### config.mk
export PLATFORM = asap7
export DESIGN_NAME = ppm_decoder_flat
export DESIGN_NICKNAME = d
export VERILOG_FILES = /design/src/rtl/ppm_decoder_if.sv /design/src/rtl/ppm_decoder.sv /design/src/flat_wrapper.sv
export SDC_FILE = /design/constraint.sdc
export NUM_CORES = 1
export LEC_CHECK = 0
export CORE_AREA = 1 1 11.3 7.4
export CORNER = BC
export DETAILED_ROUTE_END_ITERATION = 10
export DIE_AREA = 0 0 12.3 8.4
export DONT_BUFFER_PORTS = 1
export PLACE_DENSITY = 0.6
export SYNTH_ARGS = -nofsm -noshare
export SYNTH_HDL_FRONTEND = slang
export SYNTH_SLANG_ARGS = --single-unit
### constraint.sdc
# times in ps, capacitances in fF
create_clock -name clk -period 745 [get_ports clk]
set_clock_uncertainty 15 [all_clocks]
set_input_delay 0 -clock clk [delete_from_list [all_inputs] [get_ports clk]]
set_output_delay 0 -clock clk [all_outputs]
set_load 1 [all_outputs]
### src/rtl/ppm_decoder_if.sv
// rtl/ppm_decoder_if.sv - decoded-frame output bundle of the PPM decoder
interface ppm_decoder_if #(
    parameter int FRAME_BITS = 8
);
    logic [FRAME_BITS-1:0] data_out;
    logic                  data_valid;
    logic                  err_none;
    logic                  err_multi;

    // Decoder side drives the frame results
    modport master (
        output data_out,
        output data_valid,
        output err_none,
        output err_multi
    );

    // Consumer side (register block / loopback checker)
    modport slave (
        input data_out,
        input data_valid,
        input err_none,
        input err_multi
    );
endinterface

### src/rtl/ppm_decoder.sv
// rtl/ppm_decoder.sv - one-pulse-per-frame PPM receiver with frame-sync alignment
module ppm_decoder #(
    parameter int FRAME_BITS  = 8,
    parameter int SYNC_STAGES = 2,
    parameter int PIPE_DELAY  = 3
) (
    input  logic               clk,
    input  logic               rst,
    input  logic               ppm_in,
    input  logic               frame_sync,
    ppm_decoder_if.master      out_if,
    output logic               locked,
    output logic               sync_slip
);

    typedef enum logic [1:0] {
        ST_UNLOCKED = 2'd0,
        ST_ARMING   = 2'd1,
        ST_LOCKED   = 2'd2
    } state_t;

    localparam logic [FRAME_BITS-1:0] ADJ_FIRST = '0;
    localparam logic [FRAME_BITS-1:0] ADJ_LAST  = '1;
    localparam logic [FRAME_BITS-1:0] PIPE_OFS  = FRAME_BITS'(PIPE_DELAY);
    localparam logic [FRAME_BITS-1:0] CNT_ONE   = FRAME_BITS'(1);

    state_t                  state_q, state_d;
    logic [FRAME_BITS-1:0]   cnt_q, cnt_d;
    logic [SYNC_STAGES-1:0]  sync_q, sync_d;
    logic                    last_q, last_d;
    logic [1:0]              pulse_cnt_q, pulse_cnt_d;
    logic [FRAME_BITS-1:0]   pos_q, pos_d;
    logic [FRAME_BITS-1:0]   data_out_q, data_out_d;
    logic                    data_valid_q, data_valid_d;
    logic                    err_none_q, err_none_d;
    logic                    err_multi_q, err_multi_d;
    logic                    locked_q, locked_d;
    logic                    sync_slip_q, sync_slip_d;

    logic                    pulse_event;
    logic [FRAME_BITS-1:0]   adj;
    logic                    slip;
    logic                    accumulate;
    logic                    frame_end;
    logic [1:0]              acc_cnt;
    logic [FRAME_BITS-1:0]   acc_pos;

    // Next-state logic: synchronizer, frame counter, alignment FSM, accumulation and frame results
    always_comb begin
        // Rising edge at the synchronizer output; a stuck-high input yields one event
        pulse_event = sync_q[SYNC_STAGES-1] & ~last_q;
        // Encoder position the event in this cycle corresponds to
        adj         = cnt_q - PIPE_OFS;

        sync_d = {sync_q[SYNC_STAGES-2:0], ppm_in};
        last_d = sync_q[SYNC_STAGES-1];

        // frame_sync marks encoder counter 0, so our counter becomes 1 next cycle
        cnt_d = frame_sync ? CNT_ONE : cnt_q + CNT_ONE;

        // A sync that lands where the counter is already 0 is in phase and changes nothing
        slip = frame_sync && (cnt_q != '0) && (state_q != ST_UNLOCKED);

        // The ARMING cycle with adj==0 is the first cycle of the first locked frame
        accumulate = !slip && ((state_q == ST_LOCKED) ||
                               ((state_q == ST_ARMING) && (adj == ADJ_FIRST)));
        frame_end  = !slip && (state_q == ST_LOCKED) && (adj == ADJ_LAST);

        // Fold this cycle's event into the running count (saturating at 2) and first position
        acc_cnt = pulse_cnt_q;
        acc_pos = pos_q;
        if (accumulate && pulse_event) begin
            if (pulse_cnt_q == 2'd0) begin
                acc_pos = adj;
            end
            if (pulse_cnt_q != 2'd2) begin
                acc_cnt = pulse_cnt_q + 2'd1;
            end
        end

        state_d      = state_q;
        pulse_cnt_d  = pulse_cnt_q;
        pos_d        = pos_q;
        data_out_d   = data_out_q;
        data_valid_d = 1'b0;
        err_none_d   = 1'b0;
        err_multi_d  = 1'b0;
        sync_slip_d  = slip;

        case (state_q)
            ST_UNLOCKED: begin
                if (frame_sync) begin
                    state_d     = ST_ARMING;
                    pulse_cnt_d = 2'd0;
                end
            end
            ST_ARMING: begin
                if (slip) begin
                    pulse_cnt_d = 2'd0;
                end else if (adj == ADJ_FIRST) begin
                    state_d = ST_LOCKED;
                end
            end
            ST_LOCKED: begin
                if (slip) begin
                    state_d     = ST_ARMING;
                    pulse_cnt_d = 2'd0;
                end
            end
            default: begin
                state_d     = ST_UNLOCKED;
                pulse_cnt_d = 2'd0;
            end
        endcase

        if (accumulate) begin
            pulse_cnt_d = acc_cnt;
            pos_d       = acc_pos;
        end

        // Publish the frame and restart accumulation with no gap to the next frame
        if (frame_end) begin
            data_valid_d = 1'b1;
            err_none_d   = (acc_cnt == 2'd0);
            err_multi_d  = (acc_cnt == 2'd2);
            if (acc_cnt != 2'd0) begin
                data_out_d = acc_pos;
            end
            pulse_cnt_d = 2'd0;
        end

        locked_d = (state_d == ST_LOCKED);
    end

    // State and registered outputs; reset wins over every other input
    always_ff @(posedge clk) begin
        if (rst) begin
            state_q      <= ST_UNLOCKED;
            cnt_q        <= '0;
            sync_q       <= '0;
            last_q       <= 1'b0;
            pulse_cnt_q  <= 2'd0;
            pos_q        <= '0;
            data_out_q   <= '0;
            data_valid_q <= 1'b0;
            err_none_q   <= 1'b0;
            err_multi_q  <= 1'b0;
            locked_q     <= 1'b0;
            sync_slip_q  <= 1'b0;
        end else begin
            state_q      <= state_d;
            cnt_q        <= cnt_d;
            sync_q       <= sync_d;
            last_q       <= last_d;
            pulse_cnt_q  <= pulse_cnt_d;
            pos_q        <= pos_d;
            data_out_q   <= data_out_d;
            data_valid_q <= data_valid_d;
            err_none_q   <= err_none_d;
            err_multi_q  <= err_multi_d;
            locked_q     <= locked_d;
            sync_slip_q  <= sync_slip_d;
        end
    end

    assign out_if.data_out   = data_out_q;
    assign out_if.data_valid = data_valid_q;
    assign out_if.err_none   = err_none_q;
    assign out_if.err_multi  = err_multi_q;
    assign locked            = locked_q;
    assign sync_slip         = sync_slip_q;

endmodule
### src/flat_wrapper.sv
// flat-port wrapper written by rule: the top's interface ports become plain ports
module ppm_decoder_flat 
#(
    parameter int FRAME_BITS  = 8,
    parameter int SYNC_STAGES = 2,
    parameter int PIPE_DELAY  = 3
)
  (clk, rst, ppm_in, frame_sync, locked, sync_slip, out_if_data_out, out_if_data_valid, out_if_err_none, out_if_err_multi);
  ppm_decoder_if #(.FRAME_BITS(FRAME_BITS)) out_if_i ();
  input  logic clk;
  input  logic rst;
  input  logic ppm_in;
  input  logic frame_sync;
  output logic locked;
  output logic sync_slip;
  output wire logic [$bits(out_if_i.data_out)-1:0] out_if_data_out;
  output wire logic [$bits(out_if_i.data_valid)-1:0] out_if_data_valid;
  output wire logic [$bits(out_if_i.err_none)-1:0] out_if_err_none;
  output wire logic [$bits(out_if_i.err_multi)-1:0] out_if_err_multi;
  assign out_if_data_out = out_if_i.data_out;
  assign out_if_data_valid = out_if_i.data_valid;
  assign out_if_err_none = out_if_i.err_none;
  assign out_if_err_multi = out_if_i.err_multi;
  ppm_decoder #(.FRAME_BITS(FRAME_BITS), .SYNC_STAGES(SYNC_STAGES), .PIPE_DELAY(PIPE_DELAY)) u_core (.clk(clk), .rst(rst), .ppm_in(ppm_in), .frame_sync(frame_sync), .out_if(out_if_i), .locked(locked), .sync_slip(sync_slip));
endmodule
==> results.md, run 1 <==
- Status: finished, final reports clean
- Die area: 103 µm²
- Hpwl dp: 348 µm
- Chip Width: 12.3 µm
- Fraction of registers with async set/reset: 0%
- Worst setup SP type: register
- Synth Net Count: 204
- Endpoints failing setup: 0
- # diodes: 0
- RR Endpoint: u_core.out_if.data_out[1]
- Sink Count: 35
- Hold_buf cts: 16
- Final setup TNS: 0 ps
- Initial Utilization: 43.4%
- Fmax: 3520 MHz
- DRT Pass-1 Iters: 3
- RSZ-0062 raised after global routing: false
- Via count: 1,764
- First DRT Iteration DRCs: 56
- Top-area cell type share of the netlist area: 36.9%
- DR vias/cell: 6.92
- Core Area: 63.7 µm²
- GRT Util Overall: 5.89%
- Crit path DAT: 300 ps
- Fin crit share: 38.2%
- Worst Setup Path Type: register to register
- R2R depth: 7
- Clk Latency, worst-skew pair: 37 ps
- Flop2flop setup slack: 461 ps
- Hold Crit Depth: 6
- Hold_sp: ppm_in
- Reg clk slew, reported paths: 23 ps
- CTS tree: done
- Buf/Inv on CP: 1
- Longest Clk Path Bufs: 2
- Vias in the first global route: 1,580
- Yosys top cell by area: DFFHQNx1
- Pwr Density: 4380 mW/mm²
- Setup Buffers After CTS: 0
- Hold worst-path end: u_core.sync_q[0]
- Gpl congestion: 0.528
- Most frequent cells after synthesis: DFFHQNx1, INVx1, AND3x1
- Net Sw Frac: 23.8%
- Routed WL: 469 µm
- Ratio of cells with drive above 1 in the final layout: 31.6%
- Synthesized area per cell: 0.138 µm²
- Synth cell types: 35
- Global-route wire length before repair: 756 µm
- Die height: 8.40 µm
- Clock share of power: 34.8%
- Element type at the critical path end: register
- Remaining DRCs: 0
- Origin of the critical flop-to-flop path: u_core.cnt_q[0]
- Congestion Overflow GR: 0
- Layout area overhead: 5.64%
- Yosys warnings: 1
- Maxcap violations: 0
- Final worst path period need: 284 ps
- Sequential area share after synthesis: 36.9%
- Nets: 213
- Layout fillers: 343
- Total CTS buffers: 5
- Worst Hold Class: primary input to register
- Synthesized instance count: 200
- Wirelength per Cell: 1.84 µm
- Dominant synthesized flop cell: DFFHQNx1
- Root buffer cell: BUFx2
- Port buffer count: 0
- Critical Path Max Stage Delay: 61 ps
- Multi-input gate area: 14.9 µm²
- Sequential cell fraction of total power: 56.5%
- Antenna-violating nets left: 0
- Final Hold Vio Count: 0
- CP most frequent cell: OR5x1
- Critical Path Slowest Stage Cell: DFFHQNx1
- CP Depth: 7
- Part of the power in combinational logic: 8.7%
- Most common cell in the netlist: DFFHQNx1
- Register Area: 10.2 µm²
- Htree depth: 2
- Cell family with most CP delay: simple AND/OR/NAND/NOR gates
- Std cell rows: 23
- WP data required: 761 ps
- IO Pins: 17
- Pin count of the biggest net entering global routing: 18
- Least-Margin Pin Slew: 75.8 ps
- Post-cts resize count: 0
- Crit-path cells: OA211x2 > OR5x1 > OA21x2 > OR3x1 > OR5x1 > AOI21x1 > BUFx2
- Static Leakage: 17.1 nW
- Area contributors post-synth: DFFHQNx1, AND3x1, AOI211x1, AO21x1, NAND2x1
- Max transition margin: 76.3%
- Netlist Area Pre-Place: 27.6 µm²
- Hold_ws: 4.11 ps
- P_sw: 0.0000304 W
- Flops & latches, synth: 35
- Internal power: 0.0000975 W
- Max-slew violations: 0
- Maximum VDD drop: 1.73 mV
- Worst Path Max Fanout: 10
[logic make-up after synthesis]
group,after synthesis,share of synthesized area (%)
AND/OR/NAND/NOR,77,27.3
AO/OA/AOI/OAI,47,22.5
flip-flops,35,36.9
buffers and inverters,34,9.18
XOR/XNOR,7,4.06
[power by group through the flow]
stage / combinational (W) / sequential, W / clock (W)
after floorplan: 0.0000104 / 0.0000745 / 0
after global placement: 0.00000806 / 0.0000752 / 0
after detailed placement: 0.00000807 / 0.0000752 / 0
after CTS: 0.0000112 / 0.0000724 / 0.0000452
after global routing: 0.0000116 / 0.0000725 / 0.0000469
final: 0.0000111 / 0.0000724 / 0.0000445
[state kept, by name, indices dropped and copies added, names as in the netlist]
signal	cells
u_core.cnt_q	8
u_core.out_if.data_out	8
u_core.pos_q	8
u_core.pulse_cnt_q	2
u_core.sync_q	2
u_core.last_q	1
u_core.locked	1
u_core.out_if.data_valid	1
u_core.out_if.err_multi	1
u_core.out_if.err_none	1
u_core.state_q	1
u_core.sync_slip	1
[final cells by class]
| type | instances | share of cell area, % |
|---|---|---|
| sequential | 35 | 34.9 |
| inverter | 20 | 3.00 |
| multi-input combinational | 131 | 51.0 |
| tap | 46 | 4.59 |
| timing repair buffer | 16 | 3.99 |
| clock buffer | 7 | 2.45 |
[stage by stage]
step                power (W)  cell area (µm²)  std cells  utilization [%]  setup WS (ps)
floorplan           0.0000849             27.6        200                -            490
global placement    0.0000833             27.3        232             42.9            476
detailed placement  0.0000833             27.3        232             42.9            473
CTS                  0.000129             29.2        255             45.8            462
global route         0.000131             29.2        255             45.8            455
finish               0.000128             29.2        255             45.8            461
[cell usage in the layout (no fill, tap or decap), types with 2 or more instances in the layout]
cell,instances
DFFHQNx1,35
BUFx2,21
INVx1,20
AND3x1,14
NAND2x1,13
AO21x1,13
AND2x2,12
NOR2x1,9
AOI21x1,8
AOI211x1,7
OA21x2,5
OA31x2,5
AND4x1,4
XNOR2x2,4
OR5x1,4
NOR3x1,4
OR3x1,4
OR2x2,3
XOR2x2,3
AND4x2,2
OA211x2,2
NAND3x1,2
AND5x1,2
AO31x2,2
OR3x2,2
AOI22x1,2
[worst min-delay path, cell delays in order]
cell    delay, ps
BUFx2          10
BUFx2          12
BUFx2          12
AND2x2         12
BUFx2          12
BUFx2          12
[layer usage]
metal	GRT usage [%]	wire, µm	vias to the layer above
M6	0	0	0
M5	1.94	14	0
M4	1.86	38	15
M3	10.0	195	80
M2	15.0	220	962
M1	-	-	707
M7	0	0	-
[how the worst max path moves through the flow]
stage,from,to
detailed placement,u_core.cnt_q[3],u_core.out_if.data_out[2]
finish,u_core.cnt_q[0],u_core.out_if.data_out[1]
global route,u_core.cnt_q[0],u_core.out_if.data_out[1]
floorplan,u_core.cnt_q[2],u_core.out_if.data_out[1]
CTS,u_core.cnt_q[0],u_core.out_if.data_out[1]
global placement,u_core.cnt_q[3],u_core.out_if.data_out[1]
No activity file was read; power rests on OpenSTA's default activity.
==> inputs of run 2 (changes only) <==
Clock period 745 ps to 270 ps, I/O delays scaled along.
==> results.md, run 2 (synthesis gave the netlist of run 1 again) <==
- Status: finished, final reports clean
- Critical Path Slowest Stage Cell: DFFHQNx1
- Hold Crit Depth: 6
- Final worst path period need: 263 ps
- Core Area: 63.7 µm²
- Flop2flop setup slack: 7 ps
- Leading cell type in the layout, fill and taps excluded: DFFHQNx1
- Root buffer cell: BUFx2
- Dpl ws: 13.7 ps
- Static Leakage: 18.3 nW
- Element type at the critical path end: register
- First DRT Iteration DRCs: 66
- Ratio of cells with drive above 1 in the final layout: 34.7%
- Setup Buffers After CTS: 0
- Die height: 8.40 µm
- Antenna-violating nets left: 0
- Worst setup SP type: register
- Pin count of the biggest net entering global routing: 19
- DRT Pass-1 Iters: 4
- Dpl cell area: 28.1 µm²
- Gpl congestion: 0.555
- Post-route insts no fill: 265
- Origin of the critical flop-to-flop path: u_core.cnt_q[0]
- Crit path DAT: 275 ps
- Port buffer count: 0
- Total CTS buffers: 5
- Pwr Density: 11,500 mW/mm²
- Worst Hold Class: primary input to register
- Register Area: 10.2 µm²
- Worst Path Max Fanout: 6
- Max-slew violations: 0
- Fin crit share: 97.2%
- Htree depth: 2
- Multi-input gate area: 14.9 µm²
- Final Hold Vio Count: 0
- Fmax: 3810 MHz
- Longest Clk Path Bufs: 2
- Max transition margin: 74.9%
- RR Endpoint: u_core.out_if.data_out[0]
- Crit-path cells: OA211x2 > OR5x1 > OA21x2 > OR3x1 > BUFx3 > OR3x1 > AOI211x1
- Least-Margin Pin Slew: 80.3 ps
- Maxcap violations: 0
- IO Pins: 17
- Global-route wire length before repair: 767 µm
- Congestion Overflow GR: 0
- Hpwl dp: 349 µm
- Wirelength per Cell: 1.73 µm
- Sink Count: 35
- Worst Setup Path Type: register to register
- GRT Util Overall: 5.88%
- Via count: 1,794
- Initial Utilization: 43.4%
- Die area: 103 µm²
- WP data required: 282 ps
- Layout fillers: 305
- Layout area overhead: 8.28%
- DR vias/cell: 6.77
- Hold worst-path end: u_core.cnt_q[1]
- CP most frequent cell: OR3x1
- Clk Latency, worst-skew pair: 40 ps
- Endpoints failing setup: 0
- Design area: 29.9 µm²
- PnR worst setup slack: 7.49 ps
- Std cell rows: 23
- Vias in the first global route: 1,622
- Commonest non-fill, non-tap cells in the layout: DFFHQNx1, BUFx2, INVx1, AND3x1
- Post-cts resize count: 0
- Reg clk slew, reported paths: 28 ps
- Hold_buf cts: 16
- RSZ-0062 raised after global routing: false
- CTS tree: done
- Placed cells: 241
- Chip Width: 12.3 µm
- Final setup TNS: 0 ps
- Hold_sp: rst
- Remaining DRCs: 0
- Maximum VDD drop: 5.28 mV
- Routed WL: 459 µm
- Core Util, Final: 47.0%
- R2R depth: 7
- # diodes: 0
- Critical Path Max Stage Delay: 54 ps
- Nets: 222
## run 2: critical path, delay by kind of cell (launching register included)
family	cells	cell delay [ps]
AOI/OAI and AO/OA	3	65
buffers and inverters	1	24
and+or+nand+nor	3	89
DFF	1	54
## run 2: routing by layer
metal	share of wire [%]	GRT usage (%)	wire length, µm
M2	44	14.8	200
M3	43	10.0	198
M4	11	2.40	49
M5	2.4	1.61	11
M6	0	0	0
M7	0	0	0
## run 2: stage by stage
step                      power, W  hold slack (ps)
after CTS                 0.000346             2.65
after detailed placement  0.000231            -17.9
after floorplan           0.000234            -12.8
after global routing      0.000353             3.76
final                     0.000344             3.01
after global placement    0.000231            -17.2
## run 2: worst max-delay path by stage
| stage | start | end | cells after the start |
|---|---|---|---|
| floorplan | u_core.cnt_q[2] | u_core.out_if.data_out[1] | 8 |
| global placement | u_core.cnt_q[0] | u_core.out_if.data_out[0] | 7 |
| detailed placement | u_core.cnt_q[3] | u_core.out_if.data_out[0] | 7 |
| CTS | u_core.cnt_q[3] | u_core.out_if.data_out[0] | 7 |
| global route | u_core.cnt_q[0] | u_core.out_if.data_out[0] | 7 |
| finish | u_core.cnt_q[0] | u_core.out_if.data_out[0] | 7 |
## run 2: final cells by class
cell class | instances | area share (%)
repair buffers | 25 | 6.53
clock buffers | 5 | 1.22
clock inverters | 3 | 0.974
inverters | 20 | 2.92
well taps | 46 | 4.48
flip-flops and latches | 35 | 34.1
multi-input cells | 131 | 49.8
## run 2: report_power, final
group          switching [W]  internal [W]  total [W]  leakage [nW]
registers         0.00000257      0.000196   0.000199          5.75
logic              0.0000176     0.0000153  0.0000329          12.1
clock network      0.0000781     0.0000342   0.000112         0.446
total              0.0000982      0.000246   0.000344          18.3
==> inputs of run 3 (changes only) <==
Settings changed: PLACE_DENSITY 0.6 to 0.72.
==> results.md, run 3 (synthesis gave the netlist of run 1 again) <==
- Reg clk slew, reported paths: 24 ps
- Least-Margin Pin Slew: 76.1 ps
- Wirelength per Cell: 1.75 µm
- Gpl congestion: 0.507
- Clk Latency, worst-skew pair: 38 ps
- PnR worst setup slack: 9.04 ps
- Critical Path Max Stage Delay: 59 ps
- Dpl ws: 9.06 ps
- Worst setup SP type: register
- RSZ-0062 raised after global routing: false
- Total CTS buffers: 5
- Crit-path cells: OA211x2 > OR5x1 > OA21x2 > OR3x1 > BUFx3 > OR3x1 > AOI211x1
- DRT Pass-1 Iters: 2
- Worst Setup Path Type: register to register
- Maxcap violations: 0
- Final worst path period need: 261 ps
- Core Area: 63.7 µm²
- Layout area overhead: 8.07%
- Pin count of the biggest net entering global routing: 18
- Routed WL: 461 µm
- Static Leakage: 18.3 nW
- Antenna-violating nets left: 0
- Sink Count: 35
- Ratio of cells with drive above 1 in the final layout: 34.9%
- Via count: 1,779
- Std cell rows: 23
- Remaining DRCs: 0
- DR vias/cell: 6.74
- Worst Hold Class: primary input to register
- Status: finished, final reports clean
- Port buffer count: 0
- Final Hold Vio Count: 0
- GRT Util Overall: 5.85%
- CTS tree: done
- Root buffer cell: BUFx2
- Nets: 221
- Congestion Overflow GR: 0
- Critical Path Slowest Stage Cell: DFFHQNx2
- Fmax: 3830 MHz
- Vias in the first global route: 1,599
- WP data required: 281 ps
- Longest Clk Path Bufs: 2
- Worst Path Max Fanout: 9
- Initial Utilization: 43.4%
- # diodes: 0
- Die height: 8.40 µm
- Element type at the critical path end: register
- IO Pins: 17
- Commonest non-fill, non-tap cells in the layout: DFFHQNx1, BUFx2, INVx1, AND3x1
- Leading cell type in the layout, fill and taps excluded: DFFHQNx1
- Hpwl dp: 341 µm
- Global-route wire length before repair: 768 µm
- Maximum VDD drop: 4.92 mV
- CP most frequent cell: OR3x1
- Fin crit share: 96.7%
- Crit path DAT: 272 ps
- Endpoints failing setup: 0
- Htree depth: 2
- Pwr Density: 11,500 mW/mm²
- Max transition margin: 76.2%
- Final setup TNS: 0 ps
- Max-slew violations: 0
- Die area: 103 µm²
- Chip Width: 12.3 µm
- First DRT Iteration DRCs: 45
## run 3: cell count changes in the layout (fill, tap and decap cells not counted)
cell / delta
BUFx4f: +2
BUFx2: +1
BUFx3: -1
DFFHQNx1: -1
DFFHQNx2: +1
INVx3: -1
INVx5: -1
INVx6: -1
## run 3: path summary, 6_finish.rpt
kind | start | to | slack (ps) | cells past startpoint
hold / removal | ppm_in | u_core.sync_q[0] | 4 | 6
hold reg to reg | u_core.sync_q[0] | u_core.sync_q[1] | 19 | 1
setup reg to reg | u_core.cnt_q[0] | u_core.out_if.data_out[0] | 9 | 7
setup / recovery | u_core.cnt_q[0] | u_core.out_if.data_out[0] | 9 | 7
## run 3: layout make-up
| class | instances | area, µm² |
|---|---|---|
| sequential | 35 | 10.2 |
| timing repair buffer | 24 | 1.87 |
| clock buffer | 8 | 0.671 |
| inverter | 20 | 0.875 |
| fill | 297 | 33.8 |
| multi-input combinational | 131 | 14.9 |
| tap | 46 | 1.34 |
## run 3: critical path: cells and delay by family (launching register included)
kind | cells | cell delay, ps
simple gates | 3 | 87
compound gates | 3 | 63
flops | 1 | 59
buf+inv | 1 | 23
## run 3: timing repair
action,in CTS,in global routing
setup buffers,0,0
resized for setup,0,1
hold buffers,16,0
hold endpoints to repair,35,0
setup endpoints to repair,0,6
## run 3: power breakdown
part	internal (W)	switching, W	leakage (nW)
sequential	0.000196	0.00000315	5.78
clock	0.0000474	0.0000647	0.435
combinational	0.0000146	0.0000168	12.1
total	0.000258	0.0000847	18.3
## run 3: through the flow
| step | hold slack, ps | util (%) | total power (W) | std cells | area (µm²) |
|---|---|---|---|---|---|
| 5_1_grt | 3.00 | 46.9 | 0.000351 | 264 | 29.9 |
| 2_1_floorplan | -12.8 | - | 0.000234 | 200 | 27.6 |
| 3_5_place_dp | -18.0 | 44.0 | 0.000230 | 240 | 28.0 |
| 3_3_place_gp | -18.0 | 44.0 | 0.000230 | 240 | 28.0 |
| 4_1_cts | 3.10 | 46.9 | 0.000344 | 264 | 29.9 |
| 6_report | 4.44 | 46.9 | 0.000343 | 264 | 29.9 |
## run 3: routing by layer
metal | routed length (µm) | up-vias | GRT usage [%]
M7 | 0 | - | 0
M6 | 0 | 0 | 0
M5 | 6 | 0 | 0.929
M4 | 46 | 13 | 2.48
M3 | 181 | 99 | 9.25
M2 | 226 | 943 | 16.0
M1 | - | 724 | -
